## config.mk

```make
export PLATFORM = ihp-sg13g2
export DESIGN_NAME = uart_rx_engine
export DESIGN_NICKNAME = d
export VERILOG_FILES = /design/src/rtl/uart_pkg.sv /design/src/rtl/uart_sync.sv /design/src/rtl/uart_rx_engine.sv
export SDC_FILE = /design/constraint.sdc
export NUM_CORES = 1
export LEC_CHECK = 0
export ABC_AREA = 1
export BUFFER_PORTS_ARGS = -buffer_cell sg13g2_buf_2
export CAP_MARGIN = 20
export CORE_UTILIZATION = 58
export DETAILED_ROUTE_END_ITERATION = 10
export PLACE_DENSITY = 0.75
export SYNTH_ARGS = -nofsm -noshare
export SYNTH_HDL_FRONTEND = slang
export SYNTH_SLANG_ARGS = --single-unit
```

## constraint.sdc

```tcl
create_clock -name clk -period 2.8 [get_ports clk]
set_input_delay 0.14 -clock clk [delete_from_list [all_inputs] [get_ports clk]]
set_output_delay 0.14 -clock clk [all_outputs]
set_load 0.005 [all_outputs]
```

## src/rtl/uart_pkg.sv

```systemverilog
// Shared UART receive types: FSM states, latched frame config and the 100 MHz baud table.
// Pure declarations; no latency and no flow control.
package uart_pkg;
  localparam int CNT_W = 19;

  typedef enum logic [2:0] {
    ST_IDLE,
    ST_START,
    ST_DATA,
    ST_STOP,
    ST_BREAK
  } rx_state_e;

  typedef struct packed {
    logic [3:0] baud;
    logic       eight;
    logic       pen;
    logic       ohel;
  } frame_cfg_t;

  // Clocks per bit at 100 MHz; the unused high indices fall back to the fastest rate.
  localparam logic [CNT_W-1:0] BIT_TIME [16] = '{
    19'd333333, 19'd83333, 19'd41667, 19'd20833,
    19'd10417,  19'd5208,  19'd2604,  19'd1736,
    19'd868,    19'd434,   19'd217,   19'd109,
    19'd109,    19'd109,   19'd109,   19'd109
  };

  function automatic logic [CNT_W-1:0] bit_time(input logic [3:0] sel);
    return BIT_TIME[sel];
  endfunction
endpackage

```

## src/rtl/uart_sync.sv

```systemverilog
// Flop-chain synchronizer for an asynchronous input; resets high (line idle).
// Latency STAGES cycles; no flow control.
module uart_sync #(
  parameter int STAGES = 2
) (
  input  logic clk,
  input  logic reset_n,
  input  logic d,
  output logic q
);
  logic [STAGES-1:0] ff;

  always_ff @(posedge clk or negedge reset_n) begin
    if (!reset_n) ff <= '1;
    else          ff <= {ff[STAGES-2:0], d};
  end

  assign q = ff[STAGES-1];
endmodule

```

## src/rtl/uart_rx_engine.sv

```systemverilog
// UART receiver: mid-bit sampling of 7/8-bit frames with optional parity; status held until rx_read.
// Status registers one cycle after the stop sample; no backpressure, an unread byte is overwritten (ovf).
module uart_rx_engine #(
  parameter int SYNC_STAGES = 2
) (
  input  logic       clk,
  input  logic       reset_n,
  input  logic       rx,
  input  logic [3:0] baud_sel,
  input  logic       eight,
  input  logic       pen,
  input  logic       ohel,
  input  logic       rx_read,
  output logic [7:0] rx_data,
  output logic       rxrdy,
  output logic       perr,
  output logic       ferr,
  output logic       ovf,
  output logic       rx_busy
);
  import uart_pkg::*;

  logic             rxs;
  rx_state_e        state, state_nxt;
  frame_cfg_t       cfg;
  logic [CNT_W-1:0] cnt;
  logic [3:0]       bit_idx;
  logic [8:0]       sr;
  logic             cnt_zero;
  logic [CNT_W-1:0] cfg_bt;
  logic [3:0]       last_idx;
  logic [7:0]       frame_data;
  logic             par_bit;
  logic             par_exp;
  logic             frame_perr;
  logic             ld_cfg, ld_full, shift, complete;

  uart_sync #(.STAGES(SYNC_STAGES)) u_sync (
    .clk    (clk),
    .reset_n(reset_n),
    .d      (rx),
    .q      (rxs)
  );

  assign cnt_zero   = (cnt == '0);
  assign cfg_bt     = bit_time(cfg.baud);
  assign last_idx   = (cfg.eight ? 4'd7 : 4'd6) + {3'b000, cfg.pen};
  assign frame_data = cfg.eight ? sr[7:0] : {1'b0, sr[6:0]};
  assign par_bit    = cfg.eight ? sr[8] : sr[7];
  assign par_exp    = cfg.ohel ? ~^frame_data : ^frame_data;
  assign frame_perr = cfg.pen & (par_bit != par_exp);

  always_ff @(posedge clk or negedge reset_n) begin
    if (!reset_n) state <= ST_IDLE;
    else          state <= state_nxt;
  end

  always_comb begin
    state_nxt = state;
    ld_cfg    = 1'b0;
    ld_full   = 1'b0;
    shift     = 1'b0;
    complete  = 1'b0;
    case (state)
      ST_IDLE: begin
        if (!rxs) begin
          state_nxt = ST_START;
          ld_cfg    = 1'b1;
        end
      end
      ST_START: begin
        if (cnt_zero) begin
          if (!rxs) begin
            state_nxt = ST_DATA;
            ld_full   = 1'b1;
          end else begin
            state_nxt = ST_IDLE;
          end
        end
      end
      ST_DATA: begin
        if (cnt_zero) begin
          shift   = 1'b1;
          ld_full = 1'b1;
          if (bit_idx == last_idx) state_nxt = ST_STOP;
        end
      end
      ST_STOP: begin
        if (cnt_zero) begin
          complete  = 1'b1;
          state_nxt = rxs ? ST_IDLE : ST_BREAK;
        end
      end
      ST_BREAK: begin
        if (rxs) state_nxt = ST_IDLE;
      end
      default: state_nxt = ST_IDLE;
    endcase
    rx_busy = (state != ST_IDLE);
  end

  // Frame config is captured once at the falling edge so mid-frame input changes are ignored.
  always_ff @(posedge clk or negedge reset_n) begin
    if (!reset_n) begin
      cfg     <= '0;
      cnt     <= '0;
      bit_idx <= '0;
      sr      <= '0;
    end else if (ld_cfg) begin
      cfg     <= '{baud: baud_sel, eight: eight, pen: pen, ohel: ohel};
      cnt     <= (bit_time(baud_sel) >> 1) - CNT_W'(1);
      bit_idx <= '0;
      sr      <= '0;
    end else begin
      if (ld_full)       cnt <= cfg_bt - CNT_W'(1);
      else if (!cnt_zero) cnt <= cnt - CNT_W'(1);
      if (shift) begin
        sr[bit_idx] <= rxs;
        bit_idx     <= bit_idx + 4'd1;
      end
    end
  end

  // A completing frame takes priority over a simultaneous host read.
  always_ff @(posedge clk or negedge reset_n) begin
    if (!reset_n) begin
      rx_data <= '0;
      rxrdy   <= 1'b0;
      perr    <= 1'b0;
      ferr    <= 1'b0;
      ovf     <= 1'b0;
    end else if (complete) begin
      rx_data <= frame_data;
      rxrdy   <= 1'b1;
      perr    <= frame_perr;
      ferr    <= ~rxs;
      ovf     <= rxrdy & ~rx_read;
    end else if (rx_read) begin
      rxrdy <= 1'b0;
      perr  <= 1'b0;
      ferr  <= 1'b0;
      ovf   <= 1'b0;
    end
  end
endmodule

```

==> results.md <==
* RSZ-0062 raised after global routing: false
* CTS tree: built
* Vias per cell at 6.18
* R2r endpoint: cnt[16]
* CP arrival at about 2.7 ns
* Final routed wire length divided by cell count at 22.7 um
* Final ANT Viol Nets at 0
* Worst clock skew at a little over 0.01 ns
* Max-fanout violation count at 0
* Yosys reg bits at 56
* Largest net degree at the start of global routing at 9
* Initial Util at between 50 and 60%
* CTS HTree Levels at 3
* Die ar. at roughly 18000 um2
* Syn_area_per_cell at 14.1 um2
* Detailed router's first-iteration violation count at 211
* Fillers at around 510
* Worst R2R Start: state[1]
* Die width at 136 um
* Fin crit share at roughly nine tenths
* Routed WL at 10.6 mm
* First-pass GRT wire length at ~17 mm
* Setup violators final at 0
* HP Start: eight
* Clk buf depth at 2
* Syn nets at roughly 430
* Die height at between 100 and 150 um
* # DRC at 0
* Seq pwr share at between 50% and 60%
* Cell variety after synth at 27
* Worst R2R Path Depth at 15
* Fin. Hold Viols at 0
* Post-DP Area at around 6200 um2
* Int Power at between 1.5 and 2 mW
* Dpl cells at between 400 and 500
* Antenna cells at 0
* Crit path capture type: flip-flop
* Clock buffer count from CTS at 9
* Yosys top cell area share at 46.7%
* Nets at 480
* Pleak at about 250 nW
* Grt ovf at 0
* Post-Route Setup TNS at 0 ns
* Most frequent cells in the layout: nor2_1 (56), dfrbpq_1 (56), nand2_1 (54)
* Routed vias at ~2900
* DR pass1 iterations at 4
* Syn. warnings at 1
* Critical path class: reg -> reg
* Global placement routability congestion at ~0.56
* Crit Path Max Fanout at 8
* Cells after Synth at 417
* Core Region at 9860 um2
* Fin area at roughly 6300 um2
* Clock latency on the worst-skew pair at 0.23 ns
* Slew Limit Fails at 0
* Global Route Usage Sum at slightly above 8%
* # resized after CTS at 0
* Max-cap violations at 0
* Min-Delay Path Depth at 3
* Slew headroom at roughly 87%
* FP Rows at 26
* Status: finished, final reports clean
* Initial antenna violation count at 0
* Vias in the first global route at 2875
* CTS root buf: buf_4
* Minimum hold slack at about 0.068 ns
* Hold path endpoint: cfg[2]
* Hold/Removal Path Class: in -> reg
* FMAX at about 390 MHz
* Worst Max-Slew Pin Slew at roughly 0.32 ns
* Net Sw Frac at around 29%
* CTS sink cnt at 56
* Leading area contributor after synthesis: dfrbpq_1
* Mapped cell area at approximately 6000 um2
* Switch Pwr at about 0.73 mW
* Port Buffers at 23
* Clock power share at between 10% and 20%
* Combinational Power Share at a little under a third
* Share of cells above drive strength 1 at 8.99%
* DP Wirelength at around 8.5 mm
* Seq/Total Area, Yosys at 46.7%
* Flop2flop setup slack at around 0.25 ns
* Ports at 24
* Area grow syn2layout at 7.88%
* Synth top area cells: dfrbpq_1 (47%), a21oi_1 (8.2%), nor2_1 (6.9%)
* Maximum vdd drop at between 0.003 and 0.004 V
* PD cells at 391 nW/um2
* Tap cells at 0
* CP Launch Type: flip-flop
* Required @ worst endpoint at ~2.9 ns
* Min Tclk post-route at approximately 2.5 ns
* Clock transition at path regs at 0.05 ns
* Design Power at about 2.5 mW
* Finished Layout Cells at about 470
==> timing repair <==
| action | CTS | global route |
|---|---|---|
| hold buffers | 0 | 1 |
| endpoints found under the hold margin | 0 | 1 |
| endpoints found under the setup margin | 0 | 16 |
| setup buffers | 0 | 5 |
==> metrics by stage <==
stage	utilization, %	worst slack, ns
after detailed placement	62.4	0.160
after global routing	64.3	0.00935
after global placement	62.4	0.276
after CTS	63.7	0.145
after floorplan	-	0.603
final	64.3	0.251
==> how the worst max path moves through the flow <==
stage	cells past startpoint	start	slack, ns	endpoint
final	15	state[1]	0.25	cnt[16]
after detailed placement	15	state[1]	0.16	cnt[16]
after floorplan	13	state[1]	0.60	cnt[10]
after global routing	15	state[1]	0.009	cnt[14]
after CTS	15	state[1]	0.14	cnt[16]
after global placement	15	state[1]	0.28	cnt[2]
==> metal layers <==
| layer | global-route usage (%) | vias to the layer above | routed length [um] |
|---|---|---|---|
| Metal5 | 0 | - | 28 |
| Metal4 | 0.179 | 4 | 361 |
| Metal2 | 18.4 | 1287 | 4880 |
| Metal3 | 14.8 | 75 | 5320 |
| Metal1 | - | 1520 | - |
==> layout make-up <==
cell class,count,area (um2),area share (%)
multi-input cells,298,2750,43.4
flip-flops and latches,56,2740,43.3
repair buffers,50,415,6.56
inverters,54,296,4.67
clock buffers,9,131,2.06
==> power groups by stage <==
stage          registers (mW)  logic, mW  clock network (mW)
3_3_place_gp             1.45      0.729                   0
6_report                 1.44      0.757               0.281
4_1_cts                  1.44      0.738               0.291
2_1_floorplan            1.42      0.563                   0
3_5_place_dp             1.46      0.733                   0
5_1_grt                  1.46      0.841               0.320
==> Yosys cell counts <==
| cell | count |
|---|---|
| xor2_1 | 7 |
| nand3b_1 | 3 |
| o21ai_1 | 34 |
| buf_8 | 1 |
| nand4_1 | 7 |
| a21oi_1 | 53 |
| or2_1 | 1 |
| buf_2 | 1 |
| nor2b_1 | 7 |
| nor3_1 | 10 |
| xnor2_1 | 8 |
| nor2_1 | 56 |
| nor3_2 | 3 |
| nand3_1 | 16 |
| nor4_1 | 4 |
| buf_1 | 7 |
| nor2_2 | 2 |
| nand2_1 | 54 |
| a221oi_1 | 1 |
| mux2_1 | 8 |
| nand2_2 | 3 |
| dfrbpq_1 | 56 |
| nand2b_1 | 11 |
| inv_2 | 1 |
| a22oi_1 | 5 |
| inv_1 | 53 |
| a21o_1 | 5 |
==> flip-flops by register name, summed over array words and instances (netlist names) <==
signal / cells
state: 3
rxrdy: 1
rx_data: 8
cfg: 7
cnt: 19
u_sync.ff: 2
bit_idx: 4
ovf: 1
sr: 9
ferr: 1
perr: 1
==> worst max-delay path, stage by stage, from the launching register on <==
cell	delay, ns
dfrbpq_1	0.23
nor2_2	0.09
nand2_2	0.08
nor2_2	0.15
inv_1	0.15
buf_1	0.15
a21oi_1	0.08
nand2b_1	0.12
nand4_1	0.18
nor3_2	0.16
nand4_1	0.26
nor3_2	0.19
nand3_1	0.19
nor3_2	0.13
buf_1	0.21
a21oi_1	0.07
==> kinds of logic (layout without fill, tap and decap cells) <==
kind of cell           Yosys count  count (layout)  synth area share [%]
XOR/XNOR                        15              15                  3.71
multiplexers                     8               8                  2.47
buffers and inverters           63             113                  6.45
AND/OR/NAND/NOR                177             177                  25.0
AO/OA/AOI/OAI                   98              98                  15.7
flip-flops                      56              56                  46.7
No activity file was read; power rests on OpenSTA's default activity.
